`src/rtl/snake_step_ctrl_pkg.sv`:
```
`default_nettype none
// +----------------------------------------------------------------------+
// | Package : game_pkg                                                   |
// | Shared encodings for the snake step controller: directions, the      |
// | reported game state and the internal FSM states.                     |
// | Rev     : 1.0  initial release                                       |
// +----------------------------------------------------------------------+
package game_pkg;

    localparam logic [1:0] c_dir_up    = 2'd0;
    localparam logic [1:0] c_dir_down  = 2'd1;
    localparam logic [1:0] c_dir_left  = 2'd2;
    localparam logic [1:0] c_dir_right = 2'd3;

    localparam logic [1:0] c_gs_idle  = 2'd0;
    localparam logic [1:0] c_gs_run   = 2'd1;
    localparam logic [1:0] c_gs_pause = 2'd2;
    localparam logic [1:0] c_gs_over  = 2'd3;

    localparam int c_st_w = 3;
    typedef logic [c_st_w-1:0] state_t;

    localparam state_t c_st_idle  = 3'd0;
    localparam state_t c_st_clear = 3'd1;
    localparam state_t c_st_run   = 3'd2;
    localparam state_t c_st_step  = 3'd3;
    localparam state_t c_st_pause = 3'd4;
    localparam state_t c_st_over  = 3'd5;

    // Opposite pairs share bit1 and differ in bit0 (UP/DOWN, LEFT/RIGHT).
    function automatic logic [1:0] f_opposite(input logic [1:0] dir);
        return {dir[1], ~dir[0]};
    endfunction

endpackage
`default_nettype wire

```
`src/rtl/snake_step_ctrl_dir_queue.sv`:
```
`default_nettype none
// +----------------------------------------------------------------------+
// | Module  : dir_queue                                                  |
// | Two-entry direction FIFO that drops duplicate and reversing keys.    |
// | Rev     : 1.0  initial release                                       |
// +----------------------------------------------------------------------+
module dir_queue
    import game_pkg::*;
(
    input  logic       clk,
    input  logic       rst,
    input  logic [3:0] key,
    input  logic [1:0] cur_dir,
    input  logic       pop,
    input  logic       flush,
    output logic [1:0] head,
    output logic       empty
);

    logic [1:0] r_q0;
    logic [1:0] r_q1;
    logic [1:0] r_cnt;
    logic       w_key_vld;
    logic [1:0] w_key_dir;
    logic [1:0] w_ref;
    logic       w_push;
    logic       w_pop;

    // key bit index equals the direction code; lowest index wins
    always_comb begin
        w_key_vld = 1'b1;
        w_key_dir = c_dir_up;
        if (key[0])      w_key_dir = c_dir_up;
        else if (key[1]) w_key_dir = c_dir_down;
        else if (key[2]) w_key_dir = c_dir_left;
        else if (key[3]) w_key_dir = c_dir_right;
        else             w_key_vld = 1'b0;
    end

    always_comb begin
        w_ref = cur_dir;
        if (r_cnt == 2'd2)      w_ref = r_q1;
        else if (r_cnt == 2'd1) w_ref = r_q0;
    end

    assign w_push = w_key_vld && (r_cnt != 2'd2) &&
                    (w_key_dir != w_ref) && (w_key_dir != f_opposite(w_ref));
    assign w_pop  = pop && (r_cnt != 2'd0);

    always_ff @(posedge clk or negedge rst) begin
        if (!rst) begin
            r_q0  <= c_dir_up;
            r_q1  <= c_dir_up;
            r_cnt <= 2'd0;
        end else if (flush) begin
            r_cnt <= 2'd0;
        end else begin
            case ({w_push, w_pop})
                2'b10: begin
                    if (r_cnt == 2'd0) r_q0 <= w_key_dir;
                    else               r_q1 <= w_key_dir;
                    r_cnt <= r_cnt + 2'd1;
                end
                2'b01: begin
                    r_q0  <= r_q1;
                    r_cnt <= r_cnt - 2'd1;
                end
                // push needs a free slot and pop a filled one, so count is 1 here
                2'b11: begin
                    r_q0 <= w_key_dir;
                end
                default: begin
                end
            endcase
        end
    end

    assign head  = r_q0;
    assign empty = (r_cnt == 2'd0);

endmodule
`default_nettype wire

```
`src/rtl/snake_step_ctrl.sv`:
```
`default_nettype none
// +----------------------------------------------------------------------+
// | Module  : snake_step_ctrl                                            |
// | Game flow FSM, frame-paced step requests, speed scaling and score.   |
// | Rev     : 1.0  initial release                                       |
// +----------------------------------------------------------------------+
module snake_step_ctrl
    import game_pkg::*;
#(
    parameter int FRAMES_INIT    = 12,
    parameter int FRAMES_MIN     = 3,
    parameter int FOOD_PER_LEVEL = 4
) (
    input  logic       clk,
    input  logic       rst,
    input  logic       p_up,
    input  logic       p_down,
    input  logic       p_left,
    input  logic       p_right,
    input  logic       p_start,
    input  logic       vga_vs,
    input  logic       step_done,
    input  logic       hit,
    input  logic       ate,
    output logic       step_req,
    output logic [1:0] step_dir,
    output logic       clear_req,
    output logic [1:0] game_state,
    output logic [3:0] speed_level,
    output logic [7:0] score
);

    localparam logic [7:0] c_frames_init = 8'(FRAMES_INIT);
    localparam logic [7:0] c_frames_min  = 8'(FRAMES_MIN);
    localparam logic [7:0] c_food_last   = 8'(FOOD_PER_LEVEL - 1);

    state_t     r_state;
    state_t     w_next;
    logic       r_vs_hist;
    logic [7:0] r_frame_cnt;
    logic [7:0] r_food_cnt;
    logic [3:0] r_level;
    logic [7:0] r_score;
    logic [1:0] r_dir;
    logic       r_pause_pend;

    logic       w_tick;
    logic [7:0] w_level_ext;
    logic [7:0] w_period;
    logic       w_period_done;
    logic       w_step_go;
    logic       w_enter_clear;
    logic       w_ack_ok;
    logic       w_key_en;
    logic [3:0] w_keys;
    logic [1:0] w_q_head;
    logic       w_q_empty;

    assign w_tick      = r_vs_hist & ~vga_vs;
    assign w_level_ext = {4'd0, r_level};
    assign w_period    = (c_frames_init > (w_level_ext + c_frames_min)) ?
                         (c_frames_init - w_level_ext) : c_frames_min;
    assign w_period_done = w_tick && (r_frame_cnt == (w_period - 8'd1));
    // a start key in RUN wins over a completing tick, preserving the count
    assign w_step_go     = (r_state == c_st_run) && !p_start && w_period_done;
    assign w_enter_clear = p_start && ((r_state == c_st_idle) || (r_state == c_st_over));
    assign w_ack_ok      = (r_state == c_st_step) && step_done && !hit;
    assign w_key_en      = (r_state == c_st_run) || (r_state == c_st_step) ||
                           (r_state == c_st_pause);
    assign w_keys        = w_key_en ? {p_right, p_left, p_down, p_up} : 4'd0;

    dir_queue u_dir_queue (
        .clk     (clk),
        .rst     (rst),
        .key     (w_keys),
        .cur_dir (r_dir),
        .pop     (w_step_go),
        .flush   (w_enter_clear),
        .head    (w_q_head),
        .empty   (w_q_empty)
    );

    always_ff @(posedge clk or negedge rst) begin
        if (!rst) r_state <= c_st_idle;
        else      r_state <= w_next;
    end

    always_comb begin
        w_next = r_state;
        case (r_state)
            c_st_idle:  if (p_start) w_next = c_st_clear;
            c_st_clear: if (step_done) w_next = c_st_run;
            c_st_run: begin
                if (p_start)            w_next = c_st_pause;
                else if (w_period_done) w_next = c_st_step;
            end
            c_st_step: begin
                if (step_done) begin
                    if (hit)                          w_next = c_st_over;
                    else if (r_pause_pend || p_start) w_next = c_st_pause;
                    else                              w_next = c_st_run;
                end
            end
            c_st_pause: if (p_start) w_next = c_st_run;
            c_st_over:  if (p_start) w_next = c_st_clear;
            default:    w_next = c_st_idle;
        endcase
    end

    always_comb begin
        step_req   = 1'b0;
        clear_req  = 1'b0;
        game_state = c_gs_idle;
        case (r_state)
            c_st_clear: begin
                clear_req  = 1'b1;
                game_state = c_gs_run;
            end
            c_st_run:   game_state = c_gs_run;
            c_st_step: begin
                step_req   = 1'b1;
                game_state = c_gs_run;
            end
            c_st_pause: game_state = c_gs_pause;
            c_st_over:  game_state = c_gs_over;
            default:    game_state = c_gs_idle;
        endcase
    end

    always_ff @(posedge clk or negedge rst) begin
        if (!rst) begin
            r_vs_hist    <= 1'b1;
            r_frame_cnt  <= 8'd0;
            r_food_cnt   <= 8'd0;
            r_level      <= 4'd0;
            r_score      <= 8'd0;
            r_dir        <= c_dir_right;
            r_pause_pend <= 1'b0;
        end else begin
            r_vs_hist <= vga_vs;
            if (w_enter_clear) begin
                r_frame_cnt  <= 8'd0;
                r_food_cnt   <= 8'd0;
                r_level      <= 4'd0;
                r_score      <= 8'd0;
                r_dir        <= c_dir_right;
                r_pause_pend <= 1'b0;
            end else begin
                if ((r_state == c_st_run) && !p_start && w_tick)
                    r_frame_cnt <= w_period_done ? 8'd0 : (r_frame_cnt + 8'd1);

                // direction changes on the edge that raises step_req
                if (w_step_go && !w_q_empty)
                    r_dir <= w_q_head;

                if (r_state == c_st_step) begin
                    if (step_done)    r_pause_pend <= 1'b0;
                    else if (p_start) r_pause_pend <= 1'b1;
                end

                if (w_ack_ok && ate) begin
                    if (r_score != 8'hFF) r_score <= r_score + 8'd1;
                    if (r_food_cnt == c_food_last) begin
                        r_food_cnt <= 8'd0;
                        if (w_period > c_frames_min) r_level <= r_level + 4'd1;
                    end else begin
                        r_food_cnt <= r_food_cnt + 8'd1;
                    end
                end
            end
        end
    end

    assign step_dir    = r_dir;
    assign speed_level = r_level;
    assign score       = r_score;

endmodule
`default_nettype wire

```
`config.mk`:
```
export PLATFORM = ihp-sg13g2
export DESIGN_NAME = snake_step_ctrl
export DESIGN_NICKNAME = d
export VERILOG_FILES = /design/src/rtl/snake_step_ctrl_pkg.sv /design/src/rtl/snake_step_ctrl_dir_queue.sv /design/src/rtl/snake_step_ctrl.sv
export SDC_FILE = /design/constraint.sdc
export NUM_CORES = 1
export LEC_CHECK = 0
export ABC_AREA = 0
export BUFFER_PORTS_ARGS = -buffer_cell sg13g2_buf_2
export CORE_ASPECT_RATIO = 1.75
export CORE_UTILIZATION = 53
export DETAILED_ROUTE_END_ITERATION = 8
export GPL_TIMING_DRIVEN = 1
export HOLD_SLACK_MARGIN = 0.12
export PLACE_DENSITY = 0.85
export SETUP_SLACK_MARGIN = 0.3
export SLEW_MARGIN = 20
export SYNTH_ARGS = -nofsm -noshare
export SYNTH_HDL_FRONTEND = slang
export SYNTH_SLANG_ARGS = --single-unit
```
`constraint.sdc`:
```
create_clock -name clk -period 1.3 [get_ports clk]
set_input_delay 0.195 -clock clk [delete_from_list [all_inputs] [get_ports clk]]
set_output_delay 0.195 -clock clk [all_outputs]
set_load 0.05 [all_outputs]
```
==> results.py, run 1 <==
metrics = {
    "outcome": {
        "status": "complete, but fails checks",
        "violations": "negative setup slack",
    },
    "power_and_ir_drop": {
        "intPower_mw": 3.02,
        "p_seq_share_pct": 47.8,
        "p_per_area_nw_per_um2": 738,
        "switchingPower_mw": 1.20,
        "pwr-share-comb_pct": 38.3,
        "clkPwrFrac_pct": 13.9,
        "ir_drop_uv": 10300,
        "p_sw_share_pct": 28.5,
        "p_leak_nw": 163,
    },
    "sta": {
        "finalSetupViolations": 13,
        "final.min_clock_period_ns": 1.37,
        "fin_ws_ns": -0.0673,
        "maxSlewViolCount": 0,
        "rsz0062_at_grt": "yes",
        "drv_fanout": 0,
        "finalClockSkew_ns": 0.00680,
        "holdWs_ns": 0.188,
        "max_slew_margin_pct": 90.2,
        "worst_pin_slew_ns": 0.245,
        "fmax_ghz": 0.731,
        "min_period_over_period_pct": 105,
        "hold_viol": 0,
        "fin_setup_tns_ns": -0.511,
    },
    "synthesis": {
        "post_synth_num_cell_types": 32,
        "avgSynthCellArea_um2": 15.9,
        "synth_cells": 264,
        "yosysWarnings": 1,
        "ys_seq_area_share_pct": 47.9,
        "ys_ff_latch": 41,
        "netlist_area_um2": 4190,
        "syn-num-nets": 275,
    },
    "place": {
        "placed_area_um2": 4660,
        "hpwlAfterDp_um": 5610,
        "port_buffers": 28,
        "place_ws_ns": 0.0151,
        "gp_congestion": 0.481,
    },
    "layout": {
        "final_core_util_pct": 75.6,
        "final_cell_area_um2": 5720,
        "drive_gt1_share_pct": 31.2,
        "area_delta_synth_final_pct": 36.5,
        "layout.nets": 400,
        "diodes": 0,
        "multi_input_area_um2": 2120,
        "nFillCells": 301,
        "seqCellArea_um2": 2030,
    },
    "floorplan": {
        "nWellTaps": 0,
        "rows": 30,
        "dieWidth_um": 102,
        "fp.dieH_um": 153,
        "dieArea_um2": 15600,
        "io_pins": 29,
        "core_um2": 7570,
        "initial_core_util_pct": 55.4,
    },
    "worst_setup_path": {
        "reg2reg_depth": 8,
        "cp_max_fo": 4,
        "required_ns": 1.41,
        "crit_buf_inv": 1,
        "cp_slowest_cell": "dfrbpq_2",
        "crit_family": "simple AND/OR/NAND/NOR gates",
        "r2r_end": "r_food_cnt[7]$_DFFE_PN0P_",
        "critPathArrivalTime_ns": 1.47,
        "path_class": "flop to flop",
        "path_cells": "nand2b_2 -> nor4_2 -> buf_2 -> and3_2 -> and4_1 -> nand3_1 -> xor2_1 -> nor2_1",
        "worst_setup_path_start_kind": "flop",
        "worstReg2RegStart": "r_state[2]$_DFFE_PN0P_",
        "critical-path-max-stage-delay_ns": 0.20,
        "critPathCaptureType": "flop",
        "rrSetupSlack_ns": -0.07,
    },
    "global_routing": {
        "overflow": 0,
        "grt_pass1_vias": 2234,
        "grt_max_degree": 9,
        "antenna_found_initial": 0,
        "grt_use_total_pct": 8.15,
        "grt_first_pass_wirelength_um": 13900,
    },
    "drt": {
        "firstDrtPassIters": 5,
        "vias": 2449,
        "wl_per_cell_um": 24.6,
        "drt_iter0_markers": 255,
        "wirelength_um": 9700,
        "drtAntennaViolNets": 0,
        "vias_per_cell": 6.22,
        "drc": 0,
    },
    "hold_path": {
        "min_path_type": "input pin to asynchronous set/reset pin",
    },
    "cts": {
        "ctsHtreeMaxLevel": 3,
        "cts-root-buf": "buf_4",
        "clkSinkCount": 41,
        "clockBufferDepth": 2,
        "numCtsBuffers": 9,
        "clock_latency_ns": 0.23,
        "cts_tree": "built",
        "path_clk_slew_ns": 0.05,
    },
    "job": {
        "maxCapViolCount": 0,
    },
}
-- synthesized netlist by cell type, drive strengths merged --
master | instances | share of area, %
dfrbpq | 41 | 48
nor2 | 33 | 5.7
nand2 | 25 | 4.3
inv | 22 | 2.9
nand3 | 17 | 3.7
o21ai | 17 | 3.7
nor3 | 16 | 3.6
xor2 | 11 | 3.8
a21oi | 10 | 2.2
mux2 | 9 | 3.9
xnor2 | 9 | 3.1
nor2b | 8 | 1.8
or2 | 8 | 1.7
buf | 7 | 2.9
nand2b | 6 | 1.4
nor4 | 5 | 1.6
and2 | 4 | 0.87
a21o | 3 | 0.91
a22oi | 3 | 0.78
and4 | 2 | 0.69
nand3b | 2 | 0.61
or3 | 2 | 0.61
a221oi | 1 | 0.35
and3 | 1 | 0.30
nand4 | 1 | 0.26
or4 | 1 | 0.35
-- routing by layer --
metal	GRT usage (%)	wire length, um	vias to the layer above
Metal1	-	-	1178
Metal2	24.9	5510	1114
Metal3	9.64	3150	155
Metal4	0.281	1030	2
Metal5	0	5	-
-- placed cells by master, fill, tap and decap left out, drive strengths merged, types with 10 or more instances in the layout --
cell	netlist	layout
o21ai	17	17
dfrbpq	41	41
nand2	25	25
buf	7	129
xor2	11	11
inv	22	29
a21oi	10	10
nor2	33	33
nor3	16	16
nand3	17	17
-- kinds of logic (layout without fill, tap and decap cells) --
group / Yosys count / in the layout / share of synthesized area [%]
AO/OA/AOI/OAI: 34 / 34 / 7.88
AND/OR/NAND/NOR: 131 / 131 / 27.6
XOR/XNOR: 20 / 20 / 6.93
multiplexers: 9 / 9 / 3.90
flip-flops: 41 / 41 / 47.9
buffers and inverters: 29 / 159 / 5.76
-- sequential cells by signal, indices dropped and copies added (netlist names) --
signal and count:
u_dir_queue.head 2, score 8, r_food_cnt 8, r_vs_hist 1, speed_level 4, u_dir_queue.r_cnt 2
u_dir_queue.r_q1 2, r_pause_pend 1, step_dir 2, r_frame_cnt 8, r_state 3
-- area by class of cell --
cell class / instances / share of cell area [%]
multi-input cells: 194 / 37.0
repair buffers: 121 / 22.2
flip-flops and latches: 41 / 35.5
clock inverters: 7 / 0.666
inverters: 22 / 2.32
clock buffers: 9 / 2.28
-- how the worst max path moves through the flow --
stage,start,end,slack [ns],cells after the start
2_1_floorplan,r_state[1]$_DFFE_PN0P_,speed_level[2]$_DFFE_PN0P_,-0.05,9
3_3_place_gp,speed_level[2]$_DFFE_PN0P_,u_dir_queue.r_cnt[0]$_DFFE_PN0P_,0.03,8
3_5_place_dp,speed_level[2]$_DFFE_PN0P_,u_dir_queue.r_cnt[0]$_DFFE_PN0P_,0.02,8
4_1_cts,u_dir_queue.r_cnt[0]$_DFFE_PN0P_,u_dir_queue.r_cnt[0]$_DFFE_PN0P_,0.04,7
5_1_grt,speed_level[3]$_DFFE_PN0P_,r_frame_cnt[3]$_DFFE_PN0P_,-0.15,10
6_report,r_state[2]$_DFFE_PN0P_,r_food_cnt[7]$_DFFE_PN0P_,-0.07,8
-- power by group through the flow --
stage	combinational [mW]	sequential [mW]	clock, mW
floorplan	0.743	2.03	0
global placement	0.972	2.01	0
detailed placement	0.988	2.02	0
CTS	1.35	2.00	0.593
global route	1.73	2.03	0.652
finish	1.62	2.02	0.585
-- per-stage QoR --
stage               power, mW  instances
floorplan                2.77        264
CTS                      3.95        383
global route             4.41        394
global placement         2.98        325
detailed placement       3.00        325
finish                   4.22        394
-- timing repair --
action,4_1_cts,5_1_grt
hold buffers,1,0
pin swaps,22,15
setup endpoints to repair,43,43
hold endpoints to repair,1,0
gates resized for setup,61,29
setup buffers,41,11
No activity file was read; power rests on OpenSTA's default activity.
==> run 2, diff against run 1 <==
--- a/config.mk
+++ b/config.mk
@@ -8,12 +8,12 @@
 export ABC_AREA = 0
 export BUFFER_PORTS_ARGS = -buffer_cell sg13g2_buf_2
 export CORE_ASPECT_RATIO = 1.75
-export CORE_UTILIZATION = 53
+export CORE_UTILIZATION = 50
 export DETAILED_ROUTE_END_ITERATION = 8
 export GPL_TIMING_DRIVEN = 1
 export HOLD_SLACK_MARGIN = 0.12
-export PLACE_DENSITY = 0.85
-export SETUP_SLACK_MARGIN = 0.3
+export PLACE_DENSITY = 0.81
+export SETUP_SLACK_MARGIN = 0.4
 export SLEW_MARGIN = 20
 export SYNTH_ARGS = -nofsm -noshare
 export SYNTH_HDL_FRONTEND = slang
==> results.py, run 2 (synthesized netlist as in run 1, its figures left out) <==
metrics = {
    "worst_setup_path": {
        "path_class": "flop to flop",
        "critPathCaptureType": "flop",
        "critPathArrivalTime_ns": 1.38,
        "worst_setup_path_start_kind": "flop",
        "worstReg2RegStart": "u_dir_queue.r_cnt[0]$_DFFE_PN0P_",
        "r2r_end": "u_dir_queue.head[0]$_DFFE_PN0P_",
        "reg2reg_depth": 8,
        "rrSetupSlack_ns": 0.03,
        "required_ns": 1.41,
        "cp_max_fo": 5,
        "startpoint": "u_dir_queue.r_cnt[0]$_DFFE_PN0P_",
    },
    "cts": {
        "ctsHtreeMaxLevel": 3,
        "path_clk_slew_ns": 0.05,
        "clkSinkCount": 41,
        "clockBufferDepth": 2,
        "clock_latency_ns": 0.23,
        "cts-root-buf": "buf_4",
        "numCtsBuffers": 9,
        "cts_tree": "built",
    },
    "power_and_ir_drop": {
        "p_seq_share_pct": 50.3,
        "intPower_mw": 2.89,
        "switchingPower_mw": 1.11,
        "clkPwrFrac_pct": 14.3,
        "p_leak_nw": 190,
        "ir_drop_uv": 13100,
        "p_per_area_nw_per_um2": 709,
        "pwr-share-comb_pct": 35.4,
        "p_sw_share_pct": 27.7,
    },
    "layout": {
        "layout.nets": 396,
        "multi_input_area_um2": 2140,
        "layout_commonest_cell": "buf_1",
        "seqCellArea_um2": 2030,
        "nFillCells": 368,
        "area_delta_synth_final_pct": 34.9,
        "drive_gt1_share_pct": 31.3,
        "mostFrequentLayoutCells": "63 x buf_1, 34 x buf_2, 30 x dfrbpq_1",
        "diodes": 0,
    },
    "sta": {
        "min_period_over_period_pct": 97.7,
        "maxSlewViolCount": 0,
        "max_slew_margin_pct": 90.2,
        "rsz0062_at_grt": "yes",
        "finalSetupViolations": 0,
        "fmax_ghz": 0.787,
        "final.min_clock_period_ns": 1.27,
        "finalClockSkew_ns": 0.00532,
        "fin_setup_tns_ns": 0,
        "worst_pin_slew_ns": 0.245,
        "holdWs_ns": 0.177,
        "drv_fanout": 0,
        "hold_viol": 0,
    },
    "global_routing": {
        "overflow": 0,
        "antenna_found_initial": 0,
        "grt_pass1_vias": 2184,
        "grt_max_degree": 9,
        "grt_first_pass_wirelength_um": 13800,
        "grt_use_total_pct": 7.85,
    },
    "floorplan": {
        "rows": 31,
        "nWellTaps": 0,
        "dieArea_um2": 16300,
        "core_um2": 8040,
        "fp.dieH_um": 156,
        "initial_core_util_pct": 52.1,
        "io_pins": 29,
        "dieWidth_um": 104,
    },
    "drt": {
        "drc": 0,
        "firstDrtPassIters": 4,
        "drtAntennaViolNets": 0,
        "vias": 2344,
        "drt_iter0_markers": 175,
        "wl_per_cell_um": 23.5,
        "wirelength_um": 9150,
        "vias_per_cell": 6.01,
    },
    "hold_path": {
        "min_path_type": "input pin to asynchronous set/reset pin",
    },
    "outcome": {
        "status": "completed",
    },
    "place": {
        "gp_congestion": 0.499,
        "port_buffers": 28,
        "hpwlAfterDp_um": 5790,
    },
    "job": {
        "maxCapViolCount": 0,
    },
}
==> run 2: cell count changes in the layout (fill, tap and decap cells not counted), moves of 2 or more <==
cell     change
buf_8        -2
nand2_1      -3
inv_2        +2
buf_4        +4
nor3_2       +2
inv_4        -2
buf_2        -6
nor3_1       -2
nand2_2      +3
==> run 2: cell type report <==
type | instances | area share, %
Clock inverter | 7 | 0.674
Clock buffer | 9 | 2.31
Multi-Input combinational cell | 194 | 37.9
Timing Repair Buffer | 117 | 21.0
Inverter | 22 | 2.22
Sequential cell | 41 | 35.9
==> run 2: worst max-delay path, stage by stage, from the launching register on <==
cell	delay, ns
dfrbpq_2	0.20
xor2_1	0.10
o21ai_1	0.16
mux2_1	0.21
nor2_2	0.12
buf_1	0.12
mux2_1	0.16
nor2_1	0.06
nor3_1	0.04
==> run 2: power by group through the flow <==
stage / combinational, mW / sequential [mW] / clock [mW]
global route: 1.53 / 2.03 / 0.637
finish: 1.42 / 2.02 / 0.573
detailed placement: 0.991 / 2.02 / 0
floorplan: 0.775 / 2.03 / 0
CTS: 1.26 / 2.00 / 0.572
global placement: 0.978 / 2.01 / 0
==> run 2: per-layer routing <==
metal   routed length (um)  vias to the layer above  track usage (%)
Metal1                   -                     1160                -
Metal2                5580                     1059             24.4
Metal3                2740                      125             8.44
Metal4                 838                        0            0.904
Metal5                   0                        -                0
==> run 2: worst max path at each step <==
stage	end	slack [ns]	cells past startpoint
floorplan	speed_level[2]$_DFFE_PN0P_	-0.05	9
global placement	speed_level[2]$_DFFE_PN0P_	0.05	8
detailed placement	speed_level[2]$_DFFE_PN0P_	0.006	8
CTS	r_food_cnt[7]$_DFFE_PN0P_	0.06	7
global route	speed_level[0]$_DFFE_PN0P_	-0.08	11
finish	u_dir_queue.head[0]$_DFFE_PN0P_	0.03	8
==> run 2: what timing repair did <==
action | in CTS | in global routing
setup endpoints to repair | 42 | 46
hold buffers | 1 | 0
setup buffers | 33 | 17
endpoints found under the hold margin | 1 | 0
pin swaps | 20 | 15
gates resized for setup | 49 | 42
==> run 2: through the flow <==
stage / utilization [%] / instances / power [mW] / setup slack [ns] / area (um^2)
global route: 70.3 / 390 / 4.19 / -0.0757 / 5650
floorplan: - / 264 / 2.80 / -0.0492 / 4250
detailed placement: 57.8 / 323 / 3.01 / 0.00596 / 4650
CTS: 66.0 / 373 / 3.83 / 0.0581 / 5310
finish: 70.3 / 390 / 4.01 / 0.0300 / 5650
global placement: 57.8 / 323 / 2.99 / 0.0492 / 4650
